This run uses the IHP SG13G2 PDK with a modified .lib file. The gates' delay, capacitance and power values were changed, so the results differ from those of the original IHP SG13G2. The other PDK files (.lef, .gds, wire RC) are unchanged.

`src/rtl/spi_rom_pkg.sv`:
```
// Shared constants and FSM state type for the SPI ROM burst reader.
package spi_rom_pkg;

    localparam logic [7:0] SPI_CMD_READ = 8'h03;
    localparam int         SPI_ADDR_LEN = 24;
    localparam int         SPI_CMD_LEN  = 8;

    typedef enum logic [1:0] {
        ST_IDLE = 2'd0,
        ST_CMD  = 2'd1,
        ST_ADDR = 2'd2,
        ST_DATA = 2'd3
    } state_t;

endpackage

```
`src/rtl/spi_rom_fetcher_rx_capture.sv`:
```
// MISO capture buffer. This is the only logic clocked on the falling clk edge,
// i.e. the rising spi_sclk edge, where the ROM's output bit is stable.
module spi_rx_capture #(
    parameter int DATA_BITS = 128,
    parameter int IDX_W     = $clog2(DATA_BITS)
) (
    input  logic             clk,
    input  logic             reset,
    input  logic             cap_en,
    input  logic [IDX_W-1:0] cap_idx,
    input  logic             spi_miso,
    input  logic [IDX_W-1:0] rd_index,
    output logic             rd_data
);

    logic [DATA_BITS-1:0] buf_q;
    logic [DATA_BITS-1:0] buf_d;

    // Write the current MISO bit into its slot while the FSM is in DATA.
    always_comb begin
        buf_d = buf_q;
        if (cap_en) begin
            buf_d[cap_idx] = spi_miso;
        end
    end

    // Capture mid-bit on the falling clk edge; reset clears the whole buffer.
    always_ff @(negedge clk or posedge reset) begin
        if (reset) begin
            buf_q <= '0;
        end else begin
            buf_q <= buf_d;
        end
    end

    assign rd_data = buf_q[rd_index];

endmodule

```
`src/rtl/spi_rom_fetcher.sv`:
```
// Autonomous SPI flash burst reader: sends READ + 24-bit address, then
// captures DATA_BITS MISO bits into a randomly readable bit buffer.
module spi_rom_fetcher
    import spi_rom_pkg::*;
#(
    parameter int         DATA_BITS = 128,
    parameter logic [7:0] CMD       = SPI_CMD_READ,
    parameter int         IDX_W     = $clog2(DATA_BITS)
) (
    input  logic             clk,
    input  logic             reset,
    input  logic             start,
    input  logic [23:0]      addr,
    output logic             busy,
    output logic             done,
    input  logic [IDX_W-1:0] rd_index,
    output logic             rd_data,
    output logic             spi_cs,
    output logic             spi_sclk,
    output logic             spi_mosi,
    input  logic             spi_miso
);

    localparam int CNT_W = $clog2((DATA_BITS > SPI_ADDR_LEN) ? DATA_BITS : SPI_ADDR_LEN);
    localparam logic [CNT_W-1:0] CMD_LAST  = CNT_W'(SPI_CMD_LEN - 1);
    localparam logic [CNT_W-1:0] ADDR_LAST = CNT_W'(SPI_ADDR_LEN - 1);
    localparam logic [CNT_W-1:0] DATA_LAST = CNT_W'(DATA_BITS - 1);

    state_t            state_q, state_d;
    logic [CNT_W-1:0]  cnt_q, cnt_d;
    logic [23:0]       addr_q, addr_d;
    logic              cs_q, cs_d;
    logic              mosi_q, mosi_d;
    logic              busy_q, busy_d;
    logic              done_q, done_d;

    // Next-state and next-output logic; outputs are derived from the next
    // state so the registered pins line up with the state they belong to.
    always_comb begin
        state_d = state_q;
        cnt_d   = cnt_q;
        addr_d  = addr_q;
        done_d  = 1'b0;
        case (state_q)
            ST_IDLE: begin
                if (start) begin
                    state_d = ST_CMD;
                    cnt_d   = '0;
                    addr_d  = addr;
                end
            end
            ST_CMD: begin
                if (cnt_q == CMD_LAST) begin
                    state_d = ST_ADDR;
                    cnt_d   = '0;
                end else begin
                    cnt_d = cnt_q + CNT_W'(1);
                end
            end
            ST_ADDR: begin
                if (cnt_q == ADDR_LAST) begin
                    state_d = ST_DATA;
                    cnt_d   = '0;
                end else begin
                    cnt_d = cnt_q + CNT_W'(1);
                end
            end
            ST_DATA: begin
                if (cnt_q == DATA_LAST) begin
                    state_d = ST_IDLE;
                    cnt_d   = '0;
                    done_d  = 1'b1;
                end else begin
                    cnt_d = cnt_q + CNT_W'(1);
                end
            end
            default: begin
                state_d = ST_IDLE;
                cnt_d   = '0;
            end
        endcase

        cs_d   = (state_d != ST_IDLE);
        busy_d = (state_d != ST_IDLE);
        case (state_d)
            ST_CMD:  mosi_d = CMD[3'(SPI_CMD_LEN - 1) - cnt_d[2:0]];
            ST_ADDR: mosi_d = addr_d[5'(SPI_ADDR_LEN - 1) - cnt_d[4:0]];
            default: mosi_d = 1'b0;
        endcase
    end

    // Sequencer state, bit counter, latched address and registered pins.
    always_ff @(posedge clk or posedge reset) begin
        if (reset) begin
            state_q <= ST_IDLE;
            cnt_q   <= '0;
            addr_q  <= '0;
            cs_q    <= 1'b0;
            mosi_q  <= 1'b0;
            busy_q  <= 1'b0;
            done_q  <= 1'b0;
        end else begin
            state_q <= state_d;
            cnt_q   <= cnt_d;
            addr_q  <= addr_d;
            cs_q    <= cs_d;
            mosi_q  <= mosi_d;
            busy_q  <= busy_d;
            done_q  <= done_d;
        end
    end

    spi_rx_capture #(
        .DATA_BITS (DATA_BITS),
        .IDX_W     (IDX_W)
    ) u_rx (
        .clk      (clk),
        .reset    (reset),
        .cap_en   (state_q == ST_DATA),
        .cap_idx  (IDX_W'(cnt_q)),
        .spi_miso (spi_miso),
        .rd_index (rd_index),
        .rd_data  (rd_data)
    );

    assign spi_sclk = ~clk;
    assign spi_cs   = cs_q;
    assign spi_mosi = mosi_q;
    assign busy     = busy_q;
    assign done     = done_q;

endmodule

```
`config.mk`:
```
export PLATFORM = ihp-sg13g2
export DESIGN_NAME = spi_rom_fetcher
export DESIGN_NICKNAME = d
export VERILOG_FILES = /design/src/rtl/spi_rom_pkg.sv /design/src/rtl/spi_rom_fetcher_rx_capture.sv /design/src/rtl/spi_rom_fetcher.sv
export SDC_FILE = /design/constraint.sdc
export NUM_CORES = 1
export LEC_CHECK = 0
export BUFFER_PORTS_ARGS = -buffer_cell sg13g2_buf_2
export CAP_MARGIN = 10
export CORE_ASPECT_RATIO = 1.25
export CORE_MARGIN = 24
export CORE_UTILIZATION = 50
export DETAILED_ROUTE_END_ITERATION = 10
export HOLD_SLACK_MARGIN = 0.08
export LIB_FILES = /design/modified/sg13g2_stdcell_typ_1p20V_25C.lib
export PLACE_DENSITY = 0.69
export SETUP_SLACK_MARGIN = 0.1
export SYNTH_ARGS = -nofsm -noshare
export SYNTH_HDL_FRONTEND = slang
export SYNTH_SLANG_ARGS = --single-unit
```
`constraint.sdc`:
```
create_clock -name clk -period 6.75 [get_ports clk]
set_input_delay 1.35 -clock clk [delete_from_list [all_inputs] [get_ports clk]]
set_output_delay 1.35 -clock clk [all_outputs]
set_load 0.01 [all_outputs]
```
`ihp-sg13g2_excerpts/config.mk`:
```
# From ihp-sg13g2/config.mk (excerpt)
# The design's config.mk overrides what is set with ?=.
export DONT_USE_CELLS += \
sg13g2_lgcp_1 \
sg13g2_sighold \
sg13g2_slgcp_1 \
sg13g2_dfrbp_2
export IO_PLACER_V ?= Metal2
export IO_PLACER_H ?= Metal3
export CORE_MARGIN ?= 17.5
export PLACE_DENSITY ?= 0.65
export MIN_ROUTING_LAYER    ?= Metal2
export MAX_ROUTING_LAYER    ?= Metal5
```
`ihp-sg13g2_excerpts/tech.lef`:
```
# From ihp-sg13g2/lef/sg13g2_tech.lef (excerpt)
LAYER Metal1
  TYPE ROUTING ;
  DIRECTION HORIZONTAL ;
  PITCH 0.42 ;
  WIDTH 0.16 ;
END Metal1
LAYER Metal2
  TYPE ROUTING ;
  DIRECTION VERTICAL ;
  PITCH 0.48 ;
  WIDTH 0.20 ;
END Metal2
LAYER Metal3
  TYPE ROUTING ;
  DIRECTION HORIZONTAL ;
  PITCH 0.42 ;
  WIDTH 0.20 ;
END Metal3
LAYER Metal4
  TYPE ROUTING ;
  DIRECTION VERTICAL ;
  PITCH 0.48 ;
  WIDTH 0.20 ;
END Metal4
LAYER Metal5
  TYPE ROUTING ;
  DIRECTION HORIZONTAL ;
  PITCH 0.42 ;
  WIDTH 0.20 ;
END Metal5
# From ihp-sg13g2/lef/sg13g2_stdcell.lef (excerpt)
SITE CoreSite
  CLASS CORE ;
  SIZE 0.48 BY 3.78 ;
END CoreSite
```
`ihp-sg13g2_excerpts/setRC.tcl`:
```
# From ihp-sg13g2/setRC.tcl (excerpt)
# kohm/um and pF/um, for estimates until the routed wires are extracted.
set_layer_rc -layer Metal2 -resistance 2.53519E-03 -capacitance 1.69121E-04
set_layer_rc -layer Metal3 -resistance 1.54329E-03 -capacitance 1.82832E-04
set_layer_rc -layer Metal4 -resistance 6.31424E-04 -capacitance 1.66454E-04
set_layer_rc -layer Metal5 -resistance 6.84051E-04 -capacitance 8.57431E-05
set_wire_rc -signal -resistance 2.07259E-03 -capacitance 1.73072E-04
set_wire_rc -clock -resistance 2.48603E-03 -capacitance 1.44812E-04
```
`ihp-sg13g2_excerpts/modified/cells.lib`:
```
/* modified .lib (not the original values) */
/* Excerpt of the modified library that the flow read. Cells: for some kinds of gate, the type with
   the most total area after synthesis. The tables are samples, cut to their first index points.
   Other cells, attributes and tables are omitted. */
/* /design/modified/sg13g2_stdcell_typ_1p20V_25C.lib (modified) */
library (sg13g2_stdcell_typ_1p20V_25C) {
  delay_model : table_lookup;
  capacitive_load_unit (1,pf);
  leakage_power_unit : "1pW";
  time_unit : "1ns";
  voltage_unit : "1V";
  input_threshold_pct_fall : 50;
  input_threshold_pct_rise : 50;
  nom_voltage : 1.2;
  output_threshold_pct_fall : 50;
  output_threshold_pct_rise : 50;
  slew_lower_threshold_pct_fall : 20;
  slew_lower_threshold_pct_rise : 20;
  slew_upper_threshold_pct_fall : 80;
  slew_upper_threshold_pct_rise : 80;
  power_lut_template (POWER_7x7ds1) {
    variable_1 : input_transition_time;
    variable_2 : total_output_net_capacitance;
  }
  lu_table_template (TIMING_DELAY_7x7ds1) {
    variable_1 : input_net_transition;
    variable_2 : total_output_net_capacitance;
  }
  power_lut_template (passive_POWER_7x1ds1) {
    variable_1 : input_transition_time;
  }
  cell (sg13g2_a21oi_1) {
    area : 9.072;
    cell_leakage_power : 46.9356;
    pin (Y) {
      direction : "output";
      function : "!((A1*A2)+B1)";
      timing () {
        related_pin : "A1";
        timing_sense : negative_unate;
        timing_type : combinational;
        cell_rise (TIMING_DELAY_7x7ds1) {
          index_1 ("0.0186, 0.0966");
          index_2 ("0.001, 0.0234, 0.039");
          values ( \
            "0.050663, 0.192999, 0.290235", \
            "0.0784596, 0.228055, 0.325749" \
          );
        }
      }
    }
    pin (A1) {
      direction : "input";
      capacitance : 0.00286322;
      rise_capacitance : 0.00283662;
      fall_capacitance : 0.00288982;
    }
    pin (A2) {
      direction : "input";
      capacitance : 0.00289702;
      rise_capacitance : 0.00294103;
      fall_capacitance : 0.002853;
    }
    pin (B1) {
      direction : "input";
      capacitance : 0.00273438;
      rise_capacitance : 0.00280136;
      fall_capacitance : 0.0026674;
    }
  }
  cell (sg13g2_and2_1) {
    area : 9.072;
    cell_leakage_power : 118.345;
    pin (X) {
      direction : "output";
      function : "(A*B)";
      timing () {
        related_pin : "A";
        timing_sense : positive_unate;
        timing_type : combinational;
        cell_rise (TIMING_DELAY_7x7ds1) {
          index_1 ("0.0186, 0.0966, 0.174");
          index_2 ("0.001, 0.0234, 0.039");
          values ( \
            "0.0895016, 0.182361, 0.24136", \
            "0.132958, 0.227131, 0.286027", \
            "0.161475, 0.256763, 0.315965" \
          );
        }
      }
    }
    pin (A) {
      direction : "input";
      capacitance : 0.00239001;
      rise_capacitance : 0.00239171;
      fall_capacitance : 0.0023883;
    }
    pin (B) {
      direction : "input";
      capacitance : 0.00238395;
      rise_capacitance : 0.00243413;
      fall_capacitance : 0.00233378;
    }
  }
  cell (sg13g2_buf_4) {
    area : 14.5152;
    cell_leakage_power : 155.183;
    pin (X) {
      direction : "output";
      function : "A";
      timing () {
        related_pin : "A";
        timing_sense : positive_unate;
        timing_type : combinational;
        cell_rise (TIMING_DELAY_7x7ds1) {
          index_1 ("0.0186, 0.0966");
          index_2 ("0.001, 0.0936, 0.156");
          values ( \
            "0.10842, 0.224102, 0.291456", \
            "0.17222, 0.289712, 0.356715" \
          );
        }
      }
    }
    pin (A) {
      direction : "input";
      capacitance : 0.00314683;
      rise_capacitance : 0.00328032;
      fall_capacitance : 0.00301334;
    }
  }
  cell (sg13g2_dfrbpq_1) {
    area : 48.9888;
    cell_leakage_power : 214.417;
    pin (Q) {
      direction : "output";
      function : "IQ";
      timing () {
        related_pin : "CLK";
        timing_sense : non_unate;
        timing_type : rising_edge;
        cell_rise (TIMING_DELAY_7x7ds1) {
          index_1 ("0.0186, 0.0966");
          index_2 ("0.001, 0.0234");
          values ( \
            "0.165691, 0.234849", \
            "0.205516, 0.275284" \
          );
        }
      }
    }
    pin (CLK) {
      direction : "input";
      capacitance : 0.00254811;
      rise_capacitance : 0.0027318;
      fall_capacitance : 0.00233379;
      internal_power () {
        rise_power (passive_POWER_7x1ds1) {
          index_1 ("0.0186, 0.0966, 0.174");
          values ( \
            "0.0175644, 0.0169502, 0.0169922" \
          );
        }
      }
    }
    pin (D) {
      direction : "input";
      capacitance : 0.00130605;
      rise_capacitance : 0.00129677;
      fall_capacitance : 0.00131534;
    }
    pin (RESET_B) {
      direction : "input";
      capacitance : 0.00467973;
      rise_capacitance : 0.00468886;
      fall_capacitance : 0.00467211;
    }
    ff (IQ,IQN) {
      clear : "RESET_B'";
      clocked_on : "CLK";
      next_state : "D";
    }
  }
  cell (sg13g2_inv_1) {
    area : 5.4432;
    cell_leakage_power : 44.7323;
    pin (Y) {
      direction : "output";
      function : "!(A)";
      timing () {
        related_pin : "A";
        timing_sense : negative_unate;
        timing_type : combinational;
        cell_rise (TIMING_DELAY_7x7ds1) {
          index_1 ("0.0186, 0.0966, 0.174");
          index_2 ("0.001, 0.0234");
          values ( \
            "0.0281736, 0.116309", \
            "0.0545718, 0.174509", \
            "0.0677592, 0.220611" \
          );
        }
      }
    }
    pin (A) {
      direction : "input";
      capacitance : 0.00324022;
      rise_capacitance : 0.0032987;
      fall_capacitance : 0.00318175;
    }
  }
  cell (sg13g2_mux2_1) {
    area : 18.144;
    cell_leakage_power : 96.0722;
    pin (X) {
      direction : "output";
      function : "(!S*A0)+(S*A1)";
      timing () {
        related_pin : "A0";
        timing_sense : positive_unate;
        timing_type : combinational;
        cell_rise (TIMING_DELAY_7x7ds1) {
          index_1 ("0.0186, 0.0966, 0.174");
          index_2 ("0.001, 0.0234");
          values ( \
            "0.104979, 0.198819", \
            "0.152169, 0.246451", \
            "0.184282, 0.27975" \
          );
        }
      }
      internal_power () {
        related_pin : "S";
        rise_power (POWER_7x7ds1) {
          index_1 ("0.0186, 0.0966");
          index_2 ("0.001, 0.0234, 0.039");
          values ( \
            "0.00962138, 0.0100248, 0.010054", \
            "0.00952456, 0.00990753, 0.00996944" \
          );
        }
      }
    }
    pin (A0) {
      direction : "input";
      capacitance : 0.00247469;
      rise_capacitance : 0.00251248;
      fall_capacitance : 0.00243689;
    }
    pin (A1) {
      direction : "input";
      capacitance : 0.0025673;
      rise_capacitance : 0.00260494;
      fall_capacitance : 0.00252966;
    }
    pin (S) {
      direction : "input";
      capacitance : 0.00449478;
      rise_capacitance : 0.00453597;
      fall_capacitance : 0.00445359;
    }
  }
  cell (sg13g2_nand2_1) {
    area : 7.2576;
    cell_leakage_power : 40.6228;
    pin (Y) {
      direction : "output";
      function : "!(A*B)";
      timing () {
        related_pin : "A";
        timing_sense : negative_unate;
        timing_type : combinational;
        cell_rise (TIMING_DELAY_7x7ds1) {
          index_1 ("0.0186, 0.0966");
          index_2 ("0.001, 0.0234, 0.039");
          values ( \
            "0.020219, 0.0773057, 0.115785", \
            "0.038898, 0.115267, 0.155119" \
          );
        }
      }
    }
    pin (A) {
      direction : "input";
      capacitance : 0.0031168;
      rise_capacitance : 0.00316185;
      fall_capacitance : 0.00307176;
    }
    pin (B) {
      direction : "input";
      capacitance : 0.00321637;
      rise_capacitance : 0.00334371;
      fall_capacitance : 0.00308902;
    }
  }
  cell (sg13g2_nor2_1) {
    area : 7.2576;
    cell_leakage_power : 42.291;
    pin (Y) {
      direction : "output";
      function : "!(A+B)";
      timing () {
        related_pin : "A";
        timing_sense : negative_unate;
        timing_type : combinational;
        cell_rise (TIMING_DELAY_7x7ds1) {
          index_1 ("0.0186, 0.0966");
          index_2 ("0.001, 0.0234");
          values ( \
            "0.0486596, 0.200584", \
            "0.0761083, 0.236686" \
          );
        }
      }
      internal_power () {
        related_pin : "B";
        rise_power (POWER_7x7ds1) {
          index_1 ("0.0186, 0.0966, 0.174");
          index_2 ("0.001, 0.0234, 0.039");
          values ( \
            "0.00218997, 0.00259958, 0.00260204", \
            "0.00210819, 0.00235125, 0.00238608", \
            "0.00225926, 0.00232957, 0.00234823" \
          );
        }
      }
    }
    pin (A) {
      direction : "input";
      capacitance : 0.00273661;
      rise_capacitance : 0.00271096;
      fall_capacitance : 0.00276226;
    }
    pin (B) {
      direction : "input";
      capacitance : 0.00262715;
      rise_capacitance : 0.00269349;
      fall_capacitance : 0.00256081;
    }
  }
  cell (sg13g2_o21ai_1) {
    area : 9.072;
    cell_leakage_power : 72.1848;
    pin (Y) {
      direction : "output";
      function : "!((A1+A2)*B1)";
      timing () {
        related_pin : "A1";
        timing_sense : negative_unate;
        timing_type : combinational;
        cell_rise (TIMING_DELAY_7x7ds1) {
          index_1 ("0.0186, 0.0966");
          index_2 ("0.001, 0.0234");
          values ( \
            "0.0701836, 0.234808", \
            "0.100116, 0.268834" \
          );
        }
      }
    }
    pin (A1) {
      direction : "input";
      capacitance : 0.00279839;
      rise_capacitance : 0.00287527;
      fall_capacitance : 0.0027215;
    }
    pin (A2) {
      direction : "input";
      capacitance : 0.0027727;
      rise_capacitance : 0.00292786;
      fall_capacitance : 0.00261754;
    }
    pin (B1) {
      direction : "input";
      capacitance : 0.00266399;
      rise_capacitance : 0.00273868;
      fall_capacitance : 0.0025893;
    }
  }
  cell (sg13g2_or2_1) {
    area : 9.072;
    cell_leakage_power : 62.0433;
    pin (X) {
      direction : "output";
      function : "(A+B)";
      timing () {
        related_pin : "A";
        timing_sense : positive_unate;
        timing_type : combinational;
        cell_rise (TIMING_DELAY_7x7ds1) {
          index_1 ("0.0186, 0.0966");
          index_2 ("0.001, 0.0234, 0.039");
          values ( \
            "0.0569304, 0.123564, 0.167432", \
            "0.0944657, 0.161628, 0.205549" \
          );
        }
      }
    }
    pin (A) {
      direction : "input";
      capacitance : 0.00249344;
      rise_capacitance : 0.00248389;
      fall_capacitance : 0.00250297;
    }
    pin (B) {
      direction : "input";
      capacitance : 0.00232009;
      rise_capacitance : 0.00237245;
      fall_capacitance : 0.00226772;
    }
  }
  cell (sg13g2_xnor2_1) {
    area : 14.5152;
    cell_leakage_power : 116.86;
    pin (Y) {
      direction : "output";
      function : "!(A^B)";
      timing () {
        related_pin : "A";
        timing_sense : non_unate;
        timing_type : combinational;
        cell_rise (TIMING_DELAY_7x7ds1) {
          index_1 ("0.0186, 0.0966, 0.174");
          index_2 ("0.001, 0.0234");
          values ( \
            "0.0848579, 0.290807", \
            "0.127823, 0.340989", \
            "0.154514, 0.384333" \
          );
        }
      }
    }
    pin (A) {
      direction : "input";
      capacitance : 0.0062964;
      rise_capacitance : 0.00633358;
      fall_capacitance : 0.00625923;
    }
    pin (B) {
      direction : "input";
      capacitance : 0.00569891;
      rise_capacitance : 0.00572276;
      fall_capacitance : 0.00567505;
    }
  }
}
```
Results with the modified .lib:
======== The excerpt's cells in the synthesized netlist ========
cells by type
  library cell                   count  area of all instances (um2)
  dfrbpq_1                       164    8,034.2
  mux2_1                         168    3,048.2
  nor2_1                         137    994.3
  buf_4                          18     261.3
  o21ai_1                        26     235.9
  nand2_1                        27     196.0
  a21oi_1                        19     172.4
  inv_1                          14     76.2
  and2_1                         7      63.5
  or2_1                          4      36.3
  xnor2_1                        1      14.5
  types not in the excerpt (25)  190    3,000.7
  total                          775    16,133.3

Results with the modified .lib:
==> impl_results.md <==
* Cell variety after synth at 36
* Die width at 209 microns
* Fill count at between 1.5k and 2k
* N_taps at 0
* Endpoints failing setup at 0
* Worst Path Class, Setup: flip-flop to output pin
* Worst path max stage delay at between 0.2 and 0.3 ns
* Final wirelength at just over 30 mm
* R2r startpoint: cnt_q[0]$_DFF_PP0_
* Util after Layout at slightly below 60%
* Later-pin clock latency in the skew report at roughly 0.62 ns
* CP Max Fanout at 2
* Arrival @ worst endpoint at between 5 and 6 ns
* Antenna violations before repair at 0
* Fraction of layout cells with a size suffix above 1 at 11.5%
* Nets at about 1.1k
* Port bufs at 40
* Clk slew on worst S/H paths at ~0.06 ns
* Top post-synthesis cells by count: mux2_1 (168), dfrbpq_1 (164), nor2_1 (137)
* IO Pins at 41
* Hold buffer count at CTS at 0
* DRC viols at 0
* Crit-path leading delay family: simple AND/OR/NAND/NOR gates
* Yosys Warn Count at 1
* Cell count after synthesis at ~780
* Antenna viol nets, final at 0
* Max VDD drop at about 2.5 mV
* DR pass1 iterations at 5
* Die Area at slightly above 0.05 sq mm
* Critical Path Slowest Stage Cell: mux4_1
* RSZ-0062 raised after global routing: true
* Initial Util at between 50% and 60%
* H-tree levels at 5
* Max Slew Vio Count at 0
* Post-detailed-route wirelength per cell at 29.5 microns
* Max-cap violations at 0
* Worst path buffer plus inverter count at 1
* Net count after synthesis at 810
* Iter 0 DRT Violations at 398
* R2R Path End: u_rx.buf_q[30]$_DFFE_NP0P_
* Max-fanout violation count at 1
* Critical Path RT at roughly 5.4 ns
* Core area at 0.0315 sq mm
* Cell with the most instances after synthesis: mux2_1
* Largest net degree at the start of global routing at 17
* Total negative setup slack at 0 ns
* Hold Path Class: flip-flop to flip-flop
* Post-DP HPWL at 21.8 mm
* CTS root buf: buf_8
* CP startpoint kind: flip-flop
* WP depth at 8
* Vias/cell at 6.41
* Slew @ Worst Pin at 0.505 ns
* Synth top area cells: dfrbpq_1 (50%), mux2_1 (19%), mux4_1 (8.3%)
* CP endpoint: rd_data
* Final hold vios at 0
* Pwr Density at 178 mW/mm^2
* Relative slew margins at around four fifths
* Worst Skew at 0.0473 ns
* CTS tree: built
* Final global-route overflow total at 0
* Vias at 6581
* Top-area cell type share of the netlist area at 49.8%
* # diodes at 0
* CP Capture Type: output pin
* Leak at 414 nW
* First-pass GRT wire length at 47.8 mm
* Syn avg cell area at roughly 21 sq um
* Run status: finished with violations
* Number of global-route vias before repair at 6803
* Reg2reg setup slack at 1.37 ns
* Sequential area share after synthesis at 49.8%
* Total CTS buffers at 49
* Mapped cell area at ~0.016 sq mm
* Syn-to-layout area delta at 15.6%
* GRT Total Usage at 7.94%
* Post-synth top area cell: dfrbpq_1
* Std-Cell Rows at 52
* GPL Wtd Cong at roughly 0.50
* Critical Path, Cell by Cell: and2_1 > a21oi_2 > mux4_1 > and3_1 > nor4_2 > a22oi_1 > nand4_1 > buf_2
* Worst reg2reg path depth at 6
* Max clock buf depth at 3
* Die height at 249 microns
* Top FF cell, synth: dfrbpq_1
* Critical Path Start: u_rx.buf_q[27]$_DFFE_NP0P_
* Failing checks: max-fanout violations
* Seq cells post-synth at 164
## cells in the final DEF (no fill, tap or decap), types with 4 or more instances in the layout
| cell type | Yosys | routed |
|---|---|---|
| o21ai_1 | 26 | 26 |
| nor3_2 | 2 | 4 |
| nor2_1 | 137 | 137 |
| a22oi_1 | 9 | 9 |
| mux2_1 | 168 | 168 |
| nand2_1 | 27 | 27 |
| inv_1 | 14 | 144 |
| a21o_1 | 4 | 4 |
| buf_2 | 20 | 44 |
| nand4_1 | 8 | 8 |
| nor3_1 | 8 | 6 |
| buf_8 | 9 | 33 |
| or2_1 | 4 | 4 |
| nor2b_1 | 14 | 14 |
| nand3_1 | 15 | 15 |
| buf_16 | 1 | 16 |
| and2_1 | 7 | 7 |
| mux4_1 | 35 | 35 |
| a21oi_1 | 19 | 17 |
| nand2b_1 | 14 | 14 |
| dfrbpq_1 | 164 | 163 |
| nor2_2 | 4 | 4 |
| buf_1 | 25 | 101 |
## per-layer routing
| metal | up-vias | global-route usage, % | wire length, microns |
|---|---|---|---|
| Metal3 | 149 | 11.6 | 12300 |
| Metal5 | - | 0 | 0 |
| Metal4 | 0 | 0.0842 | 1020 |
| Metal2 | 3059 | 21.0 | 16900 |
| Metal1 | 3373 | - | - |
## where the power goes
part	switching [W]	internal [W]	total (W)
logic	0.0000358	0.0000355	0.0000713
registers	0.000000254	0.00208	0.00208
clock network	0.000424	0.000740	0.00116
total	0.000460	0.00285	0.00332
## per-stage QoR
step / hold WS, ns / area, sq um / worst slack (ns) / power, W / std cells
3_3_place_gp: 0.295 / 16300 / 0.163 / 0.00225 / 839
3_5_place_dp: 0.305 / 16300 / 0.163 / 0.00226 / 839
6_report: 0.320 / 18600 / 0.0756 / 0.00332 / 1027
2_1_floorplan: 0.278 / 16100 / 0.650 / 0.00223 / 775
4_1_cts: 0.318 / 18600 / 0.0691 / 0.00332 / 1025
5_1_grt: 0.333 / 18600 / -0.0448 / 0.00341 / 1027
## worst reg2reg max path, stage delays in order, from the launching register on
cell	delay [ns]
dfrbpq_1	0.26
nor2_2	0.17
nand4_1	0.34
buf_1	0.32
buf_1	0.38
nor2_1	0.18
mux2_1	0.27
## worst min-delay path by stage
stage	to	start	depth (start not counted)	slack (ns)
finish	addr_q[7]$_DFF_PP0_	addr_q[7]$_DFF_PP0_	2	0.32
global route	addr_q[7]$_DFF_PP0_	addr_q[7]$_DFF_PP0_	2	0.33
CTS	addr_q[7]$_DFF_PP0_	addr_q[7]$_DFF_PP0_	2	0.32
detailed placement	addr_q[7]$_DFF_PP0_	addr_q[7]$_DFF_PP0_	2	0.31
global placement	addr_q[5]$_DFF_PP0_	addr_q[5]$_DFF_PP0_	2	0.29
floorplan	addr_q[5]$_DFF_PP0_	addr_q[5]$_DFF_PP0_	2	0.28
## registers in the layout, indices dropped and copies added (netlist names)
name,flops
u_rx.buf_q,128
spi_mosi,1
addr_q,24
busy,1
done,1
cnt_q,7
state_q,2
## logic make-up (layout without fill, tap and decap cells)
kind of cell / Yosys count / in the layout / share of synthesized area, %
DFF: 164 / 164 / 49.8
xor gates and xnor gates: 1 / 1 / 0.0900
and+or+nand+nor: 252 / 252 / 12.8
muxes: 204 / 204 / 27.3
AOI/OAI and AO/OA: 62 / 62 / 3.81
buffers and inverters: 92 / 344 / 6.21
## area by class of cell
cell class | count | area [sq um] | area share (%)
Sequential cell | 164 | 8040 | 43.1
Timing Repair Buffer | 140 | 1090 | 5.85
Inverter | 18 | 120 | 0.642
Clock inverter | 132 | 719 | 3.85
Multi-Input combinational cell | 519 | 7130 | 38.3
Clock buffer | 54 | 1550 | 8.29
## what timing repair did
| action | 4_1_cts | 5_1_grt |
|---|---|---|
| setup buffers | 2 | 2 |
| gates resized for setup | 4 | 2 |
| endpoints found under the setup margin | 1 | 1 |
| pin swaps | 2 | 2 |
No activity file was read; power rests on OpenSTA's default activity.
